Note: the PDK is modified. The flow below ran on ASAP7 with modified .lib files, in which the cells' delays, pin capacitances and power were randomly rescaled. The results are therefore not those of the original ASAP7. The other PDK files (.lef, .gds, wire RC) are unchanged.

===== src/rtl/stack_mc_pkg.sv =====
// Shared encodings for the stack multicycle controller: FSM states,
// opcode values, ALU operation codes and trap error codes.
package stack_mc_pkg;

    typedef enum logic [4:0] {
        FETCH,
        DECODE,
        MEMRD,
        PUSHMEM,
        POPA,
        LOADA,
        MEMWR,
        ALUNOT,
        POPB,
        LOADB,
        ALUBIN,
        PUSHRES,
        JUMP,
        BRANCH,
        DUPPUSH,
        HALT,
        TRAP
    } state_t;

    // Opcode values; anything above OP_HALT is illegal
    localparam logic [3:0] OP_ADD  = 4'd0;
    localparam logic [3:0] OP_SUB  = 4'd1;
    localparam logic [3:0] OP_AND  = 4'd2;
    localparam logic [3:0] OP_NOT  = 4'd3;
    localparam logic [3:0] OP_PUSH = 4'd4;
    localparam logic [3:0] OP_POP  = 4'd5;
    localparam logic [3:0] OP_JMP  = 4'd6;
    localparam logic [3:0] OP_JZ   = 4'd7;
    localparam logic [3:0] OP_DUP  = 4'd8;
    localparam logic [3:0] OP_HALT = 4'd9;

    // ALU operation select
    localparam logic [1:0] ALU_ADD = 2'd0;
    localparam logic [1:0] ALU_SUB = 2'd1;
    localparam logic [1:0] ALU_AND = 2'd2;
    localparam logic [1:0] ALU_NOT = 2'd3;

    // Trap cause
    localparam logic [1:0] ERR_NONE    = 2'd0;
    localparam logic [1:0] ERR_UNDER   = 2'd1;
    localparam logic [1:0] ERR_OVER    = 2'd2;
    localparam logic [1:0] ERR_ILLEGAL = 2'd3;

endpackage


===== src/rtl/stack_depth_cnt.sv =====
// Stack occupancy counter. Pushes and pops never coincide in the
// controller; the full/empty guards only keep the count from wrapping.
module stack_depth_cnt #(
    parameter int DEPTH = 16
) (
    input  logic                         clk,
    input  logic                         rst,
    input  logic                         inc,
    input  logic                         dec,
    output logic [$clog2(DEPTH+1)-1:0]   depth,
    output logic                         full,
    output logic                         empty
);

    localparam int DW = $clog2(DEPTH + 1);

    assign full  = (depth == DW'(DEPTH));
    assign empty = (depth == '0);

    // Occupancy register: +1 on push, -1 on pop, cleared by reset
    always_ff @(posedge clk or posedge rst) begin
        if (rst)
            depth <= '0;
        else if (inc && !dec && !full)
            depth <= depth + DW'(1);
        else if (dec && !inc && !empty)
            depth <= depth - DW'(1);
    end

endmodule


===== src/rtl/stack_mc_controller.sv =====
// Moore-style multicycle controller for a stack machine. Every strobe is
// decoded from the current state; only the FETCH IR/PC load strobes are
// gated by mem_ready. Operand checks in DECODE route bad instructions to
// an absorbing TRAP state that records the cause.
module stack_mc_controller
    import stack_mc_pkg::*;
#(
    parameter int OPW   = 4,
    parameter int DEPTH = 16
) (
    input  logic                         clk,
    input  logic                         rst,
    input  logic [OPW-1:0]               opcode,
    input  logic                         mem_ready,
    output logic                         IorD,
    output logic                         srcA,
    output logic                         srcB,
    output logic                         lda,
    output logic                         ldb,
    output logic                         PCsrc,
    output logic                         PCwrite,
    output logic                         memRead,
    output logic                         IRwrite,
    output logic                         tos,
    output logic                         pop,
    output logic                         push,
    output logic                         MtoS,
    output logic                         PCwriteCond,
    output logic                         memWrite,
    output logic [1:0]                   ALUop,
    output logic [$clog2(DEPTH+1)-1:0]   depth,
    output logic                         halted,
    output logic                         trap,
    output logic [1:0]                   err_code
);

    localparam int DW = $clog2(DEPTH + 1);

    state_t     state, next_state;
    logic [1:0] err_d;
    logic       err_set;
    logic       full, empty;
    logic       illegal;
    logic [3:0] op;

    // Opcodes above HALT are illegal; the low nibble is the decode key
    assign illegal = (opcode > OPW'(OP_HALT));
    assign op      = opcode[3:0];

    stack_depth_cnt #(.DEPTH(DEPTH)) u_depth (
        .clk   (clk),
        .rst   (rst),
        .inc   (push),
        .dec   (pop),
        .depth (depth),
        .full  (full),
        .empty (empty)
    );

    // State register; reset drops any instruction in flight
    always_ff @(posedge clk or posedge rst) begin
        if (rst)
            state <= FETCH;
        else
            state <= next_state;
    end

    // Trap cause, latched on entry to TRAP and held until reset
    always_ff @(posedge clk or posedge rst) begin
        if (rst)
            err_code <= ERR_NONE;
        else if (err_set)
            err_code <= err_d;
    end

    // Next-state selection and per-state output decode
    always_comb begin
        next_state  = state;
        err_d       = ERR_NONE;
        err_set     = 1'b0;
        IorD        = 1'b0;
        srcA        = 1'b0;
        srcB        = 1'b0;
        lda         = 1'b0;
        ldb         = 1'b0;
        PCsrc       = 1'b0;
        PCwrite     = 1'b0;
        memRead     = 1'b0;
        IRwrite     = 1'b0;
        tos         = 1'b0;
        pop         = 1'b0;
        push        = 1'b0;
        MtoS        = 1'b0;
        PCwriteCond = 1'b0;
        memWrite    = 1'b0;
        ALUop       = ALU_ADD;
        halted      = 1'b0;
        trap        = 1'b0;

        unique case (state)
            FETCH: begin
                memRead = 1'b1;
                IRwrite = mem_ready;
                PCwrite = mem_ready;
                if (mem_ready)
                    next_state = DECODE;
            end

            DECODE: begin
                tos = 1'b1;
                if (illegal) begin
                    next_state = TRAP;
                    err_d      = ERR_ILLEGAL;
                    err_set    = 1'b1;
                end else if ((op <= OP_AND && depth < DW'(2)) ||
                             ((op == OP_NOT || op == OP_POP ||
                               op == OP_JZ  || op == OP_DUP) && empty)) begin
                    next_state = TRAP;
                    err_d      = ERR_UNDER;
                    err_set    = 1'b1;
                end else if ((op == OP_PUSH || op == OP_DUP) && full) begin
                    next_state = TRAP;
                    err_d      = ERR_OVER;
                    err_set    = 1'b1;
                end else begin
                    case (op)
                        OP_PUSH: next_state = MEMRD;
                        OP_JMP:  next_state = JUMP;
                        OP_JZ:   next_state = BRANCH;
                        OP_DUP:  next_state = DUPPUSH;
                        OP_HALT: next_state = HALT;
                        default: next_state = POPA;   // ADD/SUB/AND/NOT/POP
                    endcase
                end
            end

            MEMRD: begin
                IorD    = 1'b1;
                memRead = 1'b1;
                if (mem_ready)
                    next_state = PUSHMEM;
            end

            PUSHMEM: begin
                MtoS       = 1'b1;
                push       = 1'b1;
                next_state = FETCH;
            end

            POPA: begin
                pop        = 1'b1;
                next_state = LOADA;
            end

            LOADA: begin
                lda = 1'b1;
                if (op == OP_NOT)
                    next_state = ALUNOT;
                else if (op == OP_POP)
                    next_state = MEMWR;
                else
                    next_state = POPB;
            end

            MEMWR: begin
                IorD     = 1'b1;
                memWrite = 1'b1;
                if (mem_ready)
                    next_state = FETCH;
            end

            ALUNOT: begin
                srcA       = 1'b1;
                ALUop      = ALU_NOT;
                next_state = PUSHRES;
            end

            POPB: begin
                pop        = 1'b1;
                next_state = LOADB;
            end

            LOADB: begin
                ldb        = 1'b1;
                next_state = ALUBIN;
            end

            ALUBIN: begin
                srcA       = 1'b1;
                srcB       = 1'b1;
                ALUop      = opcode[1:0];
                next_state = PUSHRES;
            end

            PUSHRES: begin
                push       = 1'b1;
                next_state = FETCH;
            end

            JUMP: begin
                PCsrc      = 1'b1;
                PCwrite    = 1'b1;
                next_state = FETCH;
            end

            BRANCH: begin
                PCsrc       = 1'b1;
                PCwriteCond = 1'b1;
                next_state  = FETCH;
            end

            DUPPUSH: begin
                tos        = 1'b1;
                push       = 1'b1;
                next_state = FETCH;
            end

            HALT: begin
                halted = 1'b1;
            end

            TRAP: begin
                trap = 1'b1;
            end

            default: next_state = FETCH;
        endcase
    end

endmodule


===== config.mk =====
export PLATFORM = asap7
export DESIGN_NAME = stack_mc_controller
export DESIGN_NICKNAME = d
export VERILOG_FILES = /design/src/rtl/stack_mc_pkg.sv /design/src/rtl/stack_depth_cnt.sv /design/src/rtl/stack_mc_controller.sv
export SDC_FILE = /design/constraint.sdc
export NUM_CORES = 1
export LEC_CHECK = 0
export BUFFER_PORTS_ARGS = -buffer_cell BUFx4_ASAP7_75t_R
export CAP_MARGIN = 20
export CORE_ASPECT_RATIO = 1.75
export CORE_MARGIN = 2
export CORE_UTILIZATION = 50
export CORNER = TC
export DETAILED_ROUTE_END_ITERATION = 8
export GPL_ROUTABILITY_DRIVEN = 0
export GPL_TIMING_DRIVEN = 0
export PLACE_DENSITY_LB_ADDON = 0.25
export SYNTH_ARGS = -nofsm -noshare
export SYNTH_HDL_FRONTEND = slang
export SYNTH_SLANG_ARGS = --single-unit
export TC_NLDM_LIB_FILES = /design/modified/asap7sc7p5t_AO_RVT_TT_nldm_211120.lib /design/modified/asap7sc7p5t_INVBUF_RVT_TT_nldm_220122.lib /design/modified/asap7sc7p5t_OA_RVT_TT_nldm_211120.lib /design/modified/asap7sc7p5t_SIMPLE_RVT_TT_nldm_211120.lib /design/modified/asap7sc7p5t_SEQ_RVT_TT_nldm_220123.lib

===== constraint.sdc =====
# times in ps, capacitances in fF
create_clock -name clk -period 685 [get_ports clk]
set_input_delay 137 -clock clk [delete_from_list [all_inputs] [get_ports clk]]
set_output_delay 137 -clock clk [all_outputs]
set_load 5 [all_outputs]

===== asap7_excerpts/config.mk =====
# Some lines of asap7/config.mk
# A value set with ?= is a default, which the design's own settings replace.
export DONT_USE_CELLS          = *x1p*_ASAP7* *xp*_ASAP7*
export DONT_USE_CELLS          += SDF* ICG*
export PLACE_DENSITY ?= 0.60
export MIN_ROUTING_LAYER       ?= M2
export MIN_CLK_ROUTING_LAYER   ?= M4
export MAX_ROUTING_LAYER       ?= M7

===== asap7_excerpts/tech.lef =====
# Some lines of asap7/lef/asap7_tech_1x_201209.lef
LAYER M1
  TYPE ROUTING ;
  DIRECTION VERTICAL ;
  PITCH 0.036 ;
  WIDTH 0.018 ;
END M1
LAYER M2
  TYPE ROUTING ;
  DIRECTION HORIZONTAL ;
  WIDTH 0.018 ;
  PITCH 0.045 0.036 ;
END M2
LAYER M3
  TYPE ROUTING ;
  DIRECTION VERTICAL ;
  PITCH 0.036 ;
  WIDTH 0.018 ;
END M3
LAYER M4
  TYPE ROUTING ;
  DIRECTION HORIZONTAL ;
  PITCH 0.048 ;
  WIDTH 0.024 ;
END M4
LAYER M5
  TYPE ROUTING ;
  DIRECTION VERTICAL ;
  PITCH 0.048 ;
  WIDTH 0.024 ;
END M5
LAYER M6
  TYPE ROUTING ;
  DIRECTION HORIZONTAL ;
  PITCH 0.064 ;
  WIDTH 0.032 ;
END M6
LAYER M7
  TYPE ROUTING ;
  DIRECTION VERTICAL ;
  PITCH 0.064 ;
  WIDTH 0.032 ;
  TYPE ROUTING ;
  DIRECTION VERTICAL ;
END M7
# Some lines of asap7/lef/asap7sc7p5t_28_R_1x_220121a.lef
SITE asap7sc7p5t
  CLASS CORE ;
  SIZE 0.054 BY 0.270 ;
END asap7sc7p5t

===== asap7_excerpts/setRC.tcl =====
# Some lines of asap7/setRC.tcl
# Resistance in kohm and capacitance in fF, per um of wire. Final timing uses extracted values instead.
set_layer_rc -layer M2 -resistance 4.62311E-02 -capacitance 1.84542E-01
set_layer_rc -layer M3 -resistance 3.63251E-02 -capacitance 1.53955E-01
set_layer_rc -layer M4 -resistance 2.03083E-02 -capacitance 1.89434E-01
set_layer_rc -layer M5 -resistance 1.93005E-02 -capacitance 1.71593E-01
set_layer_rc -layer M6 -resistance 1.18619E-02 -capacitance 1.76146E-01
set_layer_rc -layer M7 -resistance 1.25311E-02 -capacitance 1.47030E-01
set_wire_rc -signal -resistance 3.23151E-02 -capacitance 1.73323E-01
set_wire_rc -clock -resistance 5.13971E-02 -capacitance 1.44549E-01

===== asap7_excerpts/modified/cells.lib =====
/* modified .lib: these are not the original PDK's values */
/* An excerpt, not the whole library; the values are the modified ones that the flow read. It holds,
   for a selection of cell families, the type with the most instances after synthesis of run 1. Some
   cells of the worst setup path after layout of run 1 are included. Some of that path's arcs have
   their delay table, with only the index points near the path's slews and loads. Of an arc's
   conditions, only those that set its delay on the path are kept. The other tables are samples, cut
   to their first index points. Units and nominal conditions, the same in each file, are given once.
   Other cells, attributes and tables are omitted. */
/* /design/modified/asap7sc7p5t_AO_RVT_TT_nldm_211120.lib (modified) */
library (asap7sc7p5t_AO_RVT_TT_nldm_211120) {
  delay_model : table_lookup;
  capacitive_load_unit (1,ff);
  leakage_power_unit : "1pW";
  time_unit : "1ps";
  voltage_unit : "1V";
  input_threshold_pct_fall : 50;
  input_threshold_pct_rise : 50;
  nom_voltage : 0.7;
  output_threshold_pct_fall : 50;
  output_threshold_pct_rise : 50;
  slew_lower_threshold_pct_fall : 10;
  slew_lower_threshold_pct_rise : 10;
  slew_upper_threshold_pct_fall : 90;
  slew_upper_threshold_pct_rise : 90;
  lu_table_template (delay_template_7x7_x1) {
    variable_1 : input_net_transition;
    variable_2 : total_output_net_capacitance;
  }
  cell (AO21x1_ASAP7_75t_R) {
    area : 0.08748;
    leakage_power () {
      value : 67.9465;
    }
    pin (Y) {
      direction : output;
      function : "(A1 * A2) + (B)";
      timing () {
        related_pin : "B";
        timing_sense : positive_unate;
        timing_type : combinational;
        when : "(!A1 * A2)";
        cell_fall (delay_template_7x7_x1) {
          index_1 ("40, 80");
          index_2 ("0.72, 1.44");
          values ( \
            "30.3888, 33.6789", \
            "36.9064, 40.3491" \
          );
        }
      }
    }
    pin (A1) {
      direction : input;
      capacitance : 0.745074;
      rise_capacitance : 0.745074;
      fall_capacitance : 0.733622;
    }
    pin (A2) {
      direction : input;
      capacitance : 0.763827;
      rise_capacitance : 0.763827;
      fall_capacitance : 0.763277;
    }
    pin (B) {
      direction : input;
      capacitance : 0.764788;
      rise_capacitance : 0.756443;
      fall_capacitance : 0.764788;
    }
  }
}
/* /design/modified/asap7sc7p5t_INVBUF_RVT_TT_nldm_220122.lib (modified) */
library (asap7sc7p5t_INVBUF_RVT_TT_nldm_211120) {
  lu_table_template (delay_template_7x7_x1) {
    variable_1 : input_net_transition;
    variable_2 : total_output_net_capacitance;
  }
  cell (BUFx2_ASAP7_75t_R) {
    area : 0.0729;
    leakage_power () {
      value : 120.055;
    }
    pin (Y) {
      direction : output;
      function : "A";
    }
    pin (A) {
      direction : input;
      capacitance : 0.68922;
      rise_capacitance : 0.68922;
      fall_capacitance : 0.689157;
    }
  }
  cell (BUFx3_ASAP7_75t_R) {
    area : 0.08748;
    pin (Y) {
      direction : output;
      function : "A";
      timing () {
        related_pin : "A";
        timing_sense : positive_unate;
        timing_type : combinational;
        cell_rise (delay_template_7x7_x1) {
          index_1 ("80, 160");
          index_2 ("1.44, 2.88");
          values ( \
            "34.6443, 37.3736", \
            "44.4616, 47.5123" \
          );
        }
      }
    }
    pin (A) {
      direction : input;
      capacitance : 0.812171;
      rise_capacitance : 0.812171;
      fall_capacitance : 0.81214;
    }
  }
  cell (INVx1_ASAP7_75t_R) {
    area : 0.04374;
    leakage_power () {
      value : 35.2996;
    }
    pin (Y) {
      direction : output;
      function : "!A";
    }
    pin (A) {
      direction : input;
      capacitance : 0.613729;
      rise_capacitance : 0.613729;
      fall_capacitance : 0.613451;
    }
  }
  cell (INVx3_ASAP7_75t_R) {
    area : 0.0729;
    pin (Y) {
      direction : output;
      function : "!A";
      timing () {
        related_pin : "A";
        timing_sense : negative_unate;
        timing_type : combinational;
        cell_fall (delay_template_7x7_x1) {
          index_1 ("80, 160, 320");
          index_2 ("5.76, 11.52, 23.04");
          values ( \
            "48.3829, 68.8254, 98.8926", \
            "64.1334, 92.7388, 134.315", \
            "83.8229, 123.428, 180.987" \
          );
        }
      }
    }
    pin (A) {
      direction : input;
      capacitance : 1.74919;
      rise_capacitance : 1.74808;
      fall_capacitance : 1.74919;
    }
  }
}
/* /design/modified/asap7sc7p5t_OA_RVT_TT_nldm_211120.lib (modified) */
library (asap7sc7p5t_OA_RVT_TT_nldm_211120) {
  lu_table_template (delay_template_7x7_x1) {
    variable_1 : input_net_transition;
    variable_2 : total_output_net_capacitance;
  }
  cell (OA21x2_ASAP7_75t_R) {
    area : 0.10206;
    leakage_power () {
      value : 206.274;
    }
    pin (Y) {
      direction : output;
      function : "(A1 * B) + (A2 * B)";
      timing () {
        related_pin : "A1";
        timing_sense : positive_unate;
        timing_type : combinational;
        cell_rise (delay_template_7x7_x1) {
          index_1 ("5, 10, 20");
          index_2 ("1.44, 2.88, 5.76");
          values ( \
            "35.549, 41.7645, 52.5524", \
            "38.1122, 44.3235, 55.0981", \
            "43.6912, 49.8082, 60.6017" \
          );
        }
      }
    }
    pin (A1) {
      direction : input;
      capacitance : 0.565778;
      rise_capacitance : 0.558088;
      fall_capacitance : 0.565778;
    }
    pin (A2) {
      direction : input;
      capacitance : 0.596589;
      rise_capacitance : 0.595602;
      fall_capacitance : 0.596589;
    }
    pin (B) {
      direction : input;
      capacitance : 0.584107;
      rise_capacitance : 0.584107;
      fall_capacitance : 0.576413;
    }
  }
}
/* /design/modified/asap7sc7p5t_SIMPLE_RVT_TT_nldm_211120.lib (modified) */
library (asap7sc7p5t_SIMPLE_RVT_TT_nldm_211120) {
  lu_table_template (delay_template_7x7_x1) {
    variable_1 : input_net_transition;
    variable_2 : total_output_net_capacitance;
  }
  power_lut_template (power_template_7x7_x1) {
    variable_1 : input_transition_time;
    variable_2 : total_output_net_capacitance;
  }
  cell (AND3x1_ASAP7_75t_R) {
    area : 0.08748;
    leakage_power () {
      value : 64.4864;
    }
    pin (Y) {
      direction : output;
      function : "(A * B * C)";
      timing () {
        related_pin : "A";
        timing_sense : positive_unate;
        timing_type : combinational;
        cell_rise (delay_template_7x7_x1) {
          index_1 ("5, 10, 20");
          index_2 ("0.72, 1.44");
          values ( \
            "32.1977, 37.7578", \
            "34.1025, 39.7322", \
            "38.3157, 43.7835" \
          );
        }
      }
      internal_power () {
        related_pin : "C";
        rise_power (power_template_7x7_x1) {
          index_1 ("5, 10, 20");
          index_2 ("0.72, 1.44, 2.88");
          values ( \
            "0.0711509, 0.0742546, 0.0775905", \
            "0.0688111, 0.0717726, 0.0751285", \
            "0.0653618, 0.0680487, 0.0697157" \
          );
        }
      }
    }
    pin (A) {
      direction : input;
      capacitance : 0.589755;
      rise_capacitance : 0.589102;
      fall_capacitance : 0.589755;
    }
    pin (B) {
      direction : input;
      capacitance : 0.553015;
      rise_capacitance : 0.553015;
      fall_capacitance : 0.541101;
    }
    pin (C) {
      direction : input;
      capacitance : 0.55229;
      rise_capacitance : 0.55229;
      fall_capacitance : 0.539277;
    }
  }
  cell (FAx1_ASAP7_75t_R) {
    area : 0.20412;
    leakage_power () {
      value : 137.923;
    }
    pin (CON) {
      direction : output;
      function : "(!A * !B) + (!A * !CI) + (!B * !CI)";
      timing () {
        related_pin : "B";
        timing_sense : negative_unate;
        timing_type : combinational;
        when : "(A * !CI)";
        cell_fall (delay_template_7x7_x1) {
          index_1 ("20, 40, 80");
          index_2 ("2.88, 5.76");
          values ( \
            "61.4156, 91.9937", \
            "73.3198, 104.164", \
            "95.6467, 129.363" \
          );
        }
      }
    }
    pin (SN) {
      direction : output;
      function : "(A * B * !CI) + (A * !B * CI) + (!A * B * CI) + (!A * !B * !CI)";
    }
    pin (A) {
      direction : input;
      capacitance : 2.101;
      rise_capacitance : 2.09678;
      fall_capacitance : 2.101;
    }
    pin (B) {
      direction : input;
      capacitance : 2.29622;
      rise_capacitance : 2.29524;
      fall_capacitance : 2.29622;
    }
    pin (CI) {
      direction : input;
      capacitance : 1.71863;
      rise_capacitance : 1.71614;
      fall_capacitance : 1.71863;
    }
  }
  cell (NAND2x1_ASAP7_75t_R) {
    area : 0.08748;
    leakage_power () {
      value : 66.6019;
    }
    pin (Y) {
      direction : output;
      function : "(!A) + (!B)";
      internal_power () {
        related_pin : "B";
        rise_power (power_template_7x7_x1) {
          index_1 ("5, 10, 20");
          index_2 ("0.72, 1.44, 2.88");
          values ( \
            "0.174506, 0.181447, 0.18707", \
            "0.16764, 0.173079, 0.17937", \
            "0.160849, 0.164987, 0.171256" \
          );
        }
      }
    }
    pin (A) {
      direction : input;
      capacitance : 1.36645;
      rise_capacitance : 1.36645;
      fall_capacitance : 1.31648;
    }
    pin (B) {
      direction : input;
      capacitance : 1.36666;
      rise_capacitance : 1.3646;
      fall_capacitance : 1.36666;
    }
  }
  cell (NAND2x2_ASAP7_75t_R) {
    area : 0.1458;
    pin (Y) {
      direction : output;
      function : "(!A) + (!B)";
      timing () {
        related_pin : "B";
        timing_sense : negative_unate;
        timing_type : combinational;
        cell_rise (delay_template_7x7_x1) {
          index_1 ("40, 80");
          index_2 ("1.44, 2.88, 5.76, 11.52");
          values ( \
            "26.7981, 33.7431, 44.8223, 62.5976", \
            "36.3971, 46.0377, 60.9552, 83.4442" \
          );
        }
      }
    }
    pin (A) {
      direction : input;
      capacitance : 2.65243;
      rise_capacitance : 2.65243;
      fall_capacitance : 2.54961;
    }
    pin (B) {
      direction : input;
      capacitance : 2.81454;
      rise_capacitance : 2.81263;
      fall_capacitance : 2.81454;
    }
  }
  cell (NOR2x1_ASAP7_75t_R) {
    area : 0.08748;
    leakage_power () {
      value : 75.4978;
    }
    pin (Y) {
      direction : output;
      function : "(!A * !B)";
      timing () {
        related_pin : "B";
        timing_sense : negative_unate;
        timing_type : combinational;
        cell_fall (delay_template_7x7_x1) {
          index_1 ("5, 10, 20");
          index_2 ("0.72, 1.44");
          values ( \
            "14.503, 19.3711", \
            "17.6687, 22.5063", \
            "22.7801, 28.9265" \
          );
        }
      }
    }
    pin (A) {
      direction : input;
      capacitance : 1.04141;
      rise_capacitance : 1.00229;
      fall_capacitance : 1.04141;
    }
    pin (B) {
      direction : input;
      capacitance : 1.05787;
      rise_capacitance : 1.05787;
      fall_capacitance : 1.0553;
    }
  }
  cell (OR3x1_ASAP7_75t_R) {
    area : 0.08748;
    leakage_power () {
      value : 81.9928;
    }
    pin (Y) {
      direction : output;
      function : "(A) + (B) + (C)";
      timing () {
        related_pin : "A";
        timing_sense : positive_unate;
        timing_type : combinational;
        cell_rise (delay_template_7x7_x1) {
          index_1 ("5, 10");
          index_2 ("0.72, 1.44, 2.88");
          values ( \
            "13.9699, 17.1832, 23.2897", \
            "15.7294, 18.9366, 25.0528" \
          );
        }
      }
    }
    pin (A) {
      direction : input;
      capacitance : 0.632915;
      rise_capacitance : 0.632915;
      fall_capacitance : 0.630671;
    }
    pin (B) {
      direction : input;
      capacitance : 0.591776;
      rise_capacitance : 0.579665;
      fall_capacitance : 0.591776;
    }
    pin (C) {
      direction : input;
      capacitance : 0.592082;
      rise_capacitance : 0.578841;
      fall_capacitance : 0.592082;
    }
  }
  cell (TIEHIx1_ASAP7_75t_R) {
    area : 0.04374;
    leakage_power () {
      value : 0.666393;
    }
    pin (H) {
      direction : output;
      function : "1";
    }
  }
  cell (XNOR2x2_ASAP7_75t_R) {
    area : 0.16038;
    leakage_power () {
      value : 158.48;
    }
    pin (Y) {
      direction : output;
      function : "(A * B) + (!A * !B)";
      timing () {
        related_pin : "B";
        timing_sense : negative_unate;
        timing_type : combinational;
        when : "!A";
        cell_rise (delay_template_7x7_x1) {
          index_1 ("5, 10, 20");
          index_2 ("1.44, 2.88");
          values ( \
            "34.1231, 38.1191", \
            "35.9823, 39.9515", \
            "39.5939, 43.5932" \
          );
        }
      }
    }
    pin (A) {
      direction : input;
      capacitance : 1.00183;
      rise_capacitance : 0.997445;
      fall_capacitance : 1.00183;
    }
    pin (B) {
      direction : input;
      capacitance : 0.968558;
      rise_capacitance : 0.968558;
      fall_capacitance : 0.860843;
    }
  }
}
/* /design/modified/asap7sc7p5t_SEQ_RVT_TT_nldm_220123.lib (modified) */
library (asap7sc7p5t_SEQ_RVT_TT_nldm_220123) {
  lu_table_template (delay_template_7x7) {
    variable_1 : input_net_transition;
    variable_2 : total_output_net_capacitance;
  }
  power_lut_template (passive_power_template_7x1) {
    variable_1 : input_transition_time;
  }
  cell (DFFASRHQNx1_ASAP7_75t_R) {
    area : 0.37908;
    leakage_power () {
      value : 213.531;
    }
    pin (QN) {
      direction : output;
      function : "IQN";
      timing () {
        related_pin : "CLK";
        timing_sense : non_unate;
        timing_type : rising_edge;
        cell_rise (delay_template_7x7) {
          index_1 ("20, 40, 80");
          index_2 ("5.76, 11.52");
          values ( \
            "117.034, 150.809", \
            "124.787, 158.529", \
            "135.772, 169.538" \
          );
        }
      }
    }
    pin (CLK) {
      direction : input;
      capacitance : 0.430496;
      rise_capacitance : 0.430496;
      fall_capacitance : 0.428819;
      internal_power () {
        when : "(!D * !RESETN * !SETN * !QN)";
        rise_power (passive_power_template_7x1) {
          index_1 ("5, 10, 20");
          values ( \
            "0.18691, 0.184876, 0.18146" \
          );
        }
      }
    }
    pin (D) {
      direction : input;
      capacitance : 0.522361;
      rise_capacitance : 0.522361;
      fall_capacitance : 0.519642;
    }
    pin (RESETN) {
      direction : input;
      capacitance : 0.688005;
      rise_capacitance : 0.688005;
      fall_capacitance : 0.685711;
    }
    pin (SETN) {
      direction : input;
      capacitance : 1.00389;
      rise_capacitance : 1.00183;
      fall_capacitance : 1.00389;
    }
    ff (IQN,IQNN) {
      clear : "!SETN";
      clocked_on : "CLK";
      next_state : "!D";
      preset : "!RESETN";
    }
  }
}

(results with the modified .lib)
# [The excerpt's cells in the synthesized netlist of run 1]
[synth_cell_usage] cell="AND3x1" count=16 area_um2=1.400
[synth_cell_usage] cell="INVx1" count=15 area_um2=0.656
[synth_cell_usage] cell="DFFASRHQNx1" count=12 area_um2=4.549
[synth_cell_usage] cell="NAND2x1" count=10 area_um2=0.875
[synth_cell_usage] cell="AO21x1" count=9 area_um2=0.787
[synth_cell_usage] cell="OA21x2" count=8 area_um2=0.816
[synth_cell_usage] cell="OR3x1" count=8 area_um2=0.700
[synth_cell_usage] cell="NOR2x1" count=5 area_um2=0.437
[synth_cell_usage] cell="BUFx2" count=5 area_um2=0.364
[synth_cell_usage] cell="XNOR2x2" count=3 area_um2=0.481
[synth_cell_usage] cell="FAx1" count=2 area_um2=0.408
[synth_cell_usage] cell="NAND2x2" count=2 area_um2=0.292
[synth_cell_usage] cell="INVx3" count=1 area_um2=0.073
[synth_cell_usage] cell="TIEHIx1" count=1 area_um2=0.044
[synth_cell_usage] cell="types not in the excerpt (26)" count=55 area_um2=6.853
[synth_cell_usage] cell="total" count=152 area_um2=18.735

# [Slew, load and delay along the final worst setup path of run 1]
# With extracted wires. A load is pins plus wire; the timer also models wire resistance, so a delay can differ from the table's value at that load.
[layout_path_start] path_kind="register to register" launch_clk_at_ps=43.9
[layout_arcs] cell="DFFASRHQNx1" pins="CLK->QN" edges="rise->rise" wire_delay_in_ps=0.0 input_transition_ps=22.2 fanout=6 load_fF=6.09 arc_delay_ps=119.6
[layout_arcs] cell="INVx3" pins="A->Y" edges="rise->fall" wire_delay_in_ps=0.4 input_transition_ps=93.8 fanout=5 load_fF=6.78 arc_delay_ps=54.7
[layout_arcs] cell="NAND2x2" pins="B->Y" edges="fall->rise" wire_delay_in_ps=0.7 input_transition_ps=65.7 fanout=3 load_fF=4.97 arc_delay_ps=51.3
[layout_arcs] cell="AOI211x1" pins="C->Y" edges="rise->fall" wire_delay_in_ps=0.4 input_transition_ps=59.6 fanout=4 load_fF=7.28 arc_delay_ps=50.0
[layout_arcs] cell="INVx6" pins="A->Y" edges="fall->rise" wire_delay_in_ps=1.1 input_transition_ps=111.8 fanout=7 load_fF=8.65 arc_delay_ps=55.6
[layout_arcs] cell="FAx1" pins="B->CON" edges="rise->fall" wire_delay_in_ps=1.4 input_transition_ps=69.9 fanout=2 load_fF=3.16 arc_delay_ps=93.1
[layout_arcs] cell="FAx1" pins="A->CON" edges="fall->rise" wire_delay_in_ps=0.2 input_transition_ps=129.8 fanout=1 load_fF=0.88 arc_delay_ps=83.2
[layout_arcs] cell="BUFx3" pins="A->Y" edges="rise->rise" wire_delay_in_ps=0.1 input_transition_ps=110.4 fanout=2 load_fF=2.09 arc_delay_ps=39.6
[layout_arcs] cell="NOR2x1" pins="B->Y" edges="rise->fall" wire_delay_in_ps=0.1 input_transition_ps=14.7 fanout=1 load_fF=1.02 arc_delay_ps=22.3
[layout_arcs] cell="AO21x1" pins="B->Y" edges="fall->fall" wire_delay_in_ps=0.2 input_transition_ps=46.6 fanout=1 load_fF=1.13 arc_delay_ps=33.3
[layout_arcs] cell="XNOR2x2" pins="B->Y" edges="fall->rise" wire_delay_in_ps=0.2 input_transition_ps=15.8 fanout=1 load_fF=0.66 arc_delay_ps=35.9
[layout_path_end] arrival_time_ps=687.3 t_required_ps=706.2 slack_ps=18.9

(results with the modified .lib)
==> impl_metrics.ini, run 1 <==
[finish]
nets = 218
fillers = 223
drive_gt1_share_pct = 43.5
instances_no_fill = 265
final_common_cell = BUFx4
area_growth_pct = 34.4
n_antenna_cell = 0
final_cell_mix = BUFx4, AND3x1, INVx1

[route]
drc_errors = 0
via_per_inst = 6.45
drtIter0Drc = 69
dr.pass1.iters = 4
wl_um = 485
wl_per_cell_um = 1.83
via_count = 1710
antenna_left = 0

[critical_path]
reg2reg_from = state[1]
cp.arrival_ps = 687
cp.required_ps = 706
cp-start-kind = flip-flop
reg2reg_to = u_depth.depth[3]
worst_setup_path_end_kind = flip-flop
path_class = reg -> reg
ff2ff_path_depth = 10
reg2reg_slack_ps = 19
cp_max_fo = 7

[job]
drv_cap = 0

[floorplan]
dieHeight_um = 12.1
ioPinCount = 33
start_util_pct = 52.7
dieArea_sq_um = 104
coreArea_sq_um = 35.5
placementRows = 29
die_width_um = 8.63

[pwr]
fin_total_pwr_uw = 240
power_density_nw_per_um2 = 9550
peakVddDrop_v = 0.00296
leakagePower_nw = 17.0

[grt]
grt_pass1_vias = 1556
grt_pass1_wl_um = 760
grt.overflow.total = 0
grt_max_degree = 13
grt_usage_pct = 5.33

[status]
status = finished, final reports clean

[timing]
finalMaxSlewViolations = 0
layout_worst_path_cycle_share_pct = 97.2
worstMarginPinSlew_ps = 171
final-hold-violation-count = 0
final.setup.worst_slack_ps = 18.9
min_period_ps = 666
relSlewSlack_pct = 46.6
max_freq_ghz = 1.50
final.setup_skew_ps = 2.74
hold_ws_ps = 85.3
final-setup-viol-count = 0

[clock_tree]
ctsLongestPathBuffers = 2
cts_sinks = 12
path_clk_slew_ps = 22
clock_latency_ps = 44
clock-root-buffer = BUFx2
h-tree-depth = 1
hold_buffers = 0
cts_tree = done
numCtsBuffers = 3

[placement]
dp.cells = 252
io_buffers = 31
pre_cts_ws_ps = -56.8
dp_hpwl_um = 396

[hold_path]
hold_path_depth = 1
min_from = err_code[0]
holdCritPathClass = reg -> reg
hold-path-endpoint = err_code[0]

[synth]
ys.flop_type = DFFASRHQNx1
syn_avg_cell_area_sq_um = 0.123
yosysWarnings = 1
async_flop_share_pct = 100
synth_area_sq_um = 18.7
synth_cell_types = 40
netlist_instances = 152
yosysSeqAreaShare_pct = 24.3
synth-seq-cells = 12
## worst max-delay path by stage
stage,start,endpoint,cells past startpoint
finish,state[1],u_depth.depth[3],10
global route,state[1],u_depth.depth[3],10
detailed placement,state[2],u_depth.depth[3],9
CTS,state[1],u_depth.depth[3],10
floorplan,state[2],u_depth.depth[3],9
global placement,state[2],u_depth.depth[3],9
## cell families (layout without fill, tap and decap cells)
kind of cell             Yosys count  in the layout  share of synthesized area, %
XOR/XNOR                           5              5                          4.36
buffers and inverters             26             70                          8.79
AND/OR/NAND/NOR                   70             70                          36.6
other                              1             12                         0.233
adder cells (fa/ha/maj)            3              3                          2.88
flip-flops                        12             12                          24.3
AO/OA/AOI/OAI                     35             35                          22.9
## critical path, stage by stage (launching register included)
cell         delay, ps
DFFASRHQNx1        120
INVx3               55
NAND2x2             51
AOI211x1            50
INVx6               56
FAx1                93
FAx1                83
BUFx3               40
NOR2x1              22
AO21x1              33
XNOR2x2             36
## flip-flops by register name, indices dropped and copies added, names as in the netlist
signal	count
u_depth.depth	5
err_code	2
state	5
## Yosys cell counts, types with 2 or more instances
master	instances	area (sq um)
INVx2	2	0.117
FAx1	2	0.408
AND4x2	2	0.233
OR4x1	2	0.204
XNOR2x2	3	0.481
OA31x2	3	0.656
INVx1	15	0.656
AND3x1	16	1.40
AOI21x1	5	0.583
OR3x1	8	0.700
AND4x1	4	0.408
AND2x2	4	0.350
NOR2x1	5	0.437
AO21x1	9	0.787
BUFx2	5	0.365
OA211x2	2	0.233
AND5x1	8	0.933
OR2x2	5	0.437
NAND2x1	10	0.875
DFFASRHQNx1	12	4.55
OAI21x1	3	0.350
NAND2x2	2	0.292
OA21x2	8	0.816
## cell type report
type / instances / area, sq um / area share (%)
tie: 12 / 0.525 / 2.08
clock buffer: 3 / 0.219 / 0.869
tap: 58 / 1.69 / 6.72
multi-input combinational: 113 / 12.5 / 49.6
buffer: 7 / 0.685 / 2.72
timing repair buffer: 41 / 4.04 / 16.0
inverter: 19 / 0.977 / 3.88
sequential: 12 / 4.55 / 18.1
## metal layers
layer | wire length [um] | GRT usage [%]
M4 | 48 | 1.45
M2 | 139 | 9.12
M3 | 275 | 12.8
M7 | 0 | 0
M5 | 21 | 2.02
M6 | 0 | 0
## power by group
group | internal (mW) | switching [mW]
logic | 0.0732 | 0.118
registers | 0.0249 | 0.0144
clock network | 0.00338 | 0.00648
## through the flow
| step | cell area (sq um) | utilization, % | setup TNS [ps] |
|---|---|---|---|
| 6_report | 25.2 | 70.9 | 0 |
| 2_1_floorplan | 19.2 | - | 0 |
| 4_1_cts | 24.6 | 69.2 | 0 |
| 3_5_place_dp | 24.1 | 67.8 | -71.1 |
| 5_1_grt | 25.2 | 70.9 | -2.22 |
| 3_3_place_gp | 24.1 | 67.8 | -34.7 |
## what timing repair did
action	in CTS	in global routing
gates resized for setup	1	0
setup buffers	3	7
endpoints found under the hold margin	0	0
pin swaps	3	2
endpoints found under the setup margin	2	2
Note: power is estimated with default switching activity, not from simulation.
==> inputs of run 2 (changes only) <==
SYNTH_HIERARCHICAL = 1   (was default)
SYNTH_MINIMUM_KEEP_SIZE = 0   (was default)
(results with the modified .lib)
==> run 2 against run 1 <==
Against the previous run:
- synthesized area rose by 5.6%
- die area rose by 3.4%
- largest power group unchanged
- clock skew rose by 0.37 ps
- critical path depth fell by 2
- clock power rose by 22%
- core utilization fell by 4.2 points
- global-route usage fell by 0.18 points
==> impl_metrics.ini, run 2 <==
[critical_path]
cp-start-kind = flip-flop
cp_max_fo = 7
crit_start = state[2]
reg2reg_from = state[2]
worst_setup_path_end_kind = flip-flop
cp.arrival_ps = 592
cp.required_ps = 705
path_class = reg -> reg

[timing]
final-hold-violation-count = 0
final.setup.tns_ps = 0
final.setup_skew_ps = 3.11
min_period_ps = 572
max_freq_ghz = 1.75
layout_worst_path_cycle_share_pct = 83.5
worstMarginPinSlew_ps = 107
finalMaxSlewViolations = 0
final-setup-viol-count = 0
hold_ws_ps = 87.2
relSlewSlack_pct = 66.7
rsz0062_at_grt = false

[pwr]
p_sw_uw = 114
pwr-share-seq_pct = 16.0
leakagePower_nw = 17.2
power_density_nw_per_um2 = 8050
p_int_uw = 90.0
switching_share_pct = 56.0
pwr-share-clk_pct = 5.9
combPwrFrac_pct = 78.1
peakVddDrop_v = 0.00273

[clock_tree]
clock-root-buffer = BUFx2
cts_sinks = 12
ctsLongestPathBuffers = 2
cts_tree = done
ctsResizeCount = 0
hold_buffers = 0
numCtsBuffers = 3
clock_latency_ps = 44
h-tree-depth = 1
postCtsSetupBuffers = 0
path_clk_slew_ps = 21

[synth]
synth-seq-cells = 12
synth_most_common_cell = AO21x1
synth_area_sq_um = 19.8
async_flop_share_pct = 100
netlist_instances = 153
syn_avg_cell_area_sq_um = 0.129
synth_commonest_cells = AO21x1, AND2x2, INVx1, DFFASRHQNx1, AND3x1
yosysWarnings = 33
ys.flop_type = DFFASRHQNx1
synth_top_area_share_pct = 23.0
yosysTopAreaCell = DFFASRHQNx1
synth_cell_types = 37
yosysSeqAreaShare_pct = 23.0
synth.area.top_cells = DFFASRHQNx1, AND5x2, AO21x1

[floorplan]
ioPinCount = 33
placementRows = 30
coreArea_sq_um = 38.1
dieArea_sq_um = 108
die_width_um = 8.76
start_util_pct = 52.0
dieHeight_um = 12.3

[status]
status = finished, final reports clean

[finish]
area_growth_pct = 28.2
final_cell_mix = BUFx4, AO21x1, INVx1, AND2x2
n_antenna_cell = 0
drive_gt1_share_pct = 48.7
nets = 205
top_regs = state (5), u_depth/depth (5), err_code (2)
fillers = 223
final_common_cell = BUFx4

[route]
antenna_left = 0
via_count = 1582
drc_errors = 0
wl_um = 454
drtIter0Drc = 37
via_per_inst = 6.16
wl_per_cell_um = 1.77
dr.pass1.iters = 4

[grt]
grt_pass1_wl_um = 747
grt_max_degree = 11
grt_pass1_vias = 1630
grt_usage_pct = 5.16
grt.overflow.total = 0

[placement]
io_buffers = 30
dp_hpwl_um = 398

[job]
drv_cap = 0

[hold_path]
holdCritPathClass = reg -> reg
min_from = err_code[0]
==> run 2: cell type report <==
cell class | count | area [sq um] | share of cell area [%]
flip-flops and latches | 12 | 4.55 | 17.9
clock buffers | 4 | 0.335 | 1.32
repair buffers | 30 | 3.06 | 12.1
tie cells | 12 | 0.525 | 2.07
inverters | 19 | 0.919 | 3.62
well taps | 60 | 1.75 | 6.90
multi-input cells | 111 | 13.2 | 51.8
plain buffers | 9 | 1.08 | 4.25
==> run 2: logic make-up after synthesis <==
family,Yosys count,synth area share (%)
DFF,12,23.0
buffers and inverters,28,10.1
AOI/OAI and AO/OA,40,23.7
other,2,0.442
and+or+nand+nor,65,37.9
xor gates and xnor gates,6,4.94
==> run 2: worst paths after layout <==
kind,end,slack [ps],cells past startpoint
setup / recovery,u_depth/depth[3],113,8
hold / removal,err_code[0],87,1
setup reg to reg,u_depth/depth[3],113,8
hold reg to reg,err_code[0],87,1
max in group asynchronous,state[2],546,2
min in group asynchronous,u_depth/depth[0],105,2
==> run 2: critical path: stages, from the launching register on <==
cell	delay, ps
DFFASRHQNx1	115
INVx2	59
AND2x2	63
OA21x2	51
INVx2	45
AND2x2	51
AND4x1	71
OA21x2	60
XNOR2x2	31
==> run 2: power by group through the flow <==
stage	logic, mW	registers [mW]	clock network [mW]
3_3_place_gp	0.158	0.0330	0
4_1_cts	0.160	0.0329	0.0123
3_5_place_dp	0.160	0.0333	0
5_1_grt	0.166	0.0336	0.0132
6_report	0.160	0.0328	0.0120
2_1_floorplan	0.128	0.0318	0
==> run 2: metal layers <==
metal	vias to the layer above	GRT usage [%]	wire, um
M6	0	0	0
M1	616	-	-
M2	845	7.31	118
M4	33	1.80	24
M5	0	1.77	30
M3	88	13.6	281
M7	-	0	0
==> run 2: through the flow <==
| stage | worst slack (ps) | cell area, sq um | cells | util (%) | power (mW) |
|---|---|---|---|---|---|
| 3_5_place_dp | 123 | 25.0 | 253 | 65.8 | 0.193 |
| 5_1_grt | 99.0 | 25.4 | 257 | 66.7 | 0.213 |
| 3_3_place_gp | 126 | 25.0 | 253 | 65.8 | 0.191 |
| 2_1_floorplan | 128 | 20.2 | 163 | - | 0.160 |
| 4_1_cts | 119 | 25.4 | 257 | 66.7 | 0.205 |
| 6_report | 113 | 25.4 | 257 | 66.7 | 0.204 |
==> inputs of run 3 (changes only) <==
CORE_UTILIZATION = 55   (was 50)
clock period = 600 ps   (was 685 ps; I/O delays follow)
(results with the modified .lib)
==> run 3 against run 2 <==
Against the previous run:
- register-to-register slack lost 90 ps
- clock skew shrank 0.37 ps
- die area shrank 5.6%
- core utilization grew 8.8 points
- flip-flop and latch count is the same
- largest power group unchanged
- critical path depth is the same
- clock-buffer cell count is the same
==> impl_metrics.ini, run 3 (synthesis gave the netlist of run 2 again) <==
[critical_path]
cp-start-kind = flip-flop
cp_max_fo = 7
ff2ff_path_depth = 8
path_class = reg -> reg
cp.required_ps = 626
worst_setup_path_end_kind = flip-flop
cp.arrival_ps = 603
slowest_delay_ps = 119
crit_start = state[2]
path_cells = INVx2 > AND2x2 > OA21x2 > INVx2 > AND2x2 > AND4x1 > OA21x2 > XNOR2x2
crit_path_top_delay_cell = DFFASRHQNx1
reg2reg_from = state[2]
reg2reg_to = u_depth/depth[3]
reg2reg_slack_ps = 23

[floorplan]
die_width_um = 8.53
ioPinCount = 33
dieArea_sq_um = 102
dieHeight_um = 11.9
coreArea_sq_um = 33.5
start_util_pct = 59.1
placementRows = 28

[pwr]
combPwrFrac_pct = 77.8
leakagePower_nw = 17.2
pwr-share-seq_pct = 16.0
p_sw_uw = 132
peakVddDrop_v = 0.00345
switching_share_pct = 56.2
pwr-share-clk_pct = 6.2
power_density_nw_per_um2 = 9290
p_int_uw = 103

[finish]
utilization_pct = 75.4
n_antenna_cell = 0
nets = 205
final_common_cell = BUFx4
drive_gt1_share_pct = 48.7
final_cell_mix = BUFx4, AO21x1, INVx1, AND2x2
area_growth_pct = 27.6
design_area_sq_um = 25.3
top_regs = state (5), u_depth/depth (5), err_code (2)

[clock_tree]
clock_latency_ps = 46
cts_sinks = 12
hold_buffers = 0
h-tree-depth = 1
ctsLongestPathBuffers = 2
ctsResizeCount = 0
postCtsSetupBuffers = 0
numCtsBuffers = 3
cts_tree = done
clock-root-buffer = BUFx2
path_clk_slew_ps = 23

[placement]
io_buffers = 30
dp_hpwl_um = 398
post_dp_cell_area_sq_um = 24.9
pre_cts_ws_ps = 32.0

[timing]
layout_worst_path_cycle_share_pct = 96.1
finalMaxSlewViolations = 0
min_period_ps = 577
final.setup_skew_ps = 2.74
final.setup.worst_slack_ps = 23.2
rsz0062_at_grt = false
max_freq_ghz = 1.73
final.setup.tns_ps = 0
final-setup-viol-count = 0
final-hold-violation-count = 0
worstMarginPinSlew_ps = 107
relSlewSlack_pct = 66.5

[route]
dr.pass1.iters = 4
wl_um = 465
via_count = 1619
antenna_left = 0
via_per_inst = 6.40
drtIter0Drc = 44
drc_errors = 0
wl_per_cell_um = 1.84

[status]
status = finished, final reports clean

[grt]
grt_pass1_wl_um = 746
grt_max_degree = 11
grt.overflow.total = 0
grt_usage_pct = 5.81
grt_pass1_vias = 1597

[job]
drv_cap = 0

[hold_path]
holdCritPathClass = in -> async
## run 3: area by class of cell
cell class	count	area, sq um
fill	179	8.22
multi-input combinational	111	13.2
sequential	12	4.55
tap	56	1.63
inverter	19	0.919
clock buffer	4	0.335
timing repair buffer	30	3.06
tie	12	0.525
buffer	9	1.08
## run 3: worst max-delay path, delay by kind of cell (launching register included)
kind            cells  cell delay [ps]
buf+inv             2              109
flops               1              119
simple gates        3              185
compound gates      2              111
xor+xnor            1               31
## run 3: worst max-delay path by stage
stage,to,slack (ps),depth (start not counted)
CTS,u_depth/depth[3],29,8
floorplan,u_depth/depth[3],43,8
global placement,u_depth/depth[3],37,8
global route,u_depth/depth[3],16,8
detailed placement,u_depth/depth[3],32,8
finish,u_depth/depth[3],23,8
## run 3: through the flow
| step | std cells | total power [mW] | hold WS [ps] |
|---|---|---|---|
| final | 253 | 0.234 | 86.1 |
| after global routing | 253 | 0.243 | 84.4 |
| after CTS | 253 | 0.234 | 85.9 |
| after detailed placement | 249 | 0.219 | 88.6 |
| after global placement | 249 | 0.218 | 87.6 |
| after floorplan | 163 | 0.183 | 84.0 |
## run 3: power by group through the flow
stage,Clock [mW],Sequential (mW),Combinational [mW]
after detailed placement,0,0.0379,0.182
after global routing,0.0158,0.0383,0.189
after CTS,0.0148,0.0374,0.182
after global placement,0,0.0376,0.180
after floorplan,0,0.0363,0.147
final,0.0146,0.0374,0.182
## run 3: layer usage
layer  vias to the layer above  GRT usage [%]  wire (um)
M7                           -              0          0
M6                           0              0          0
M5                           0           2.88         33
M4                          40           2.12         34
M3                          92           14.5        279
M2                         871           8.16        118
M1                         616              -          -
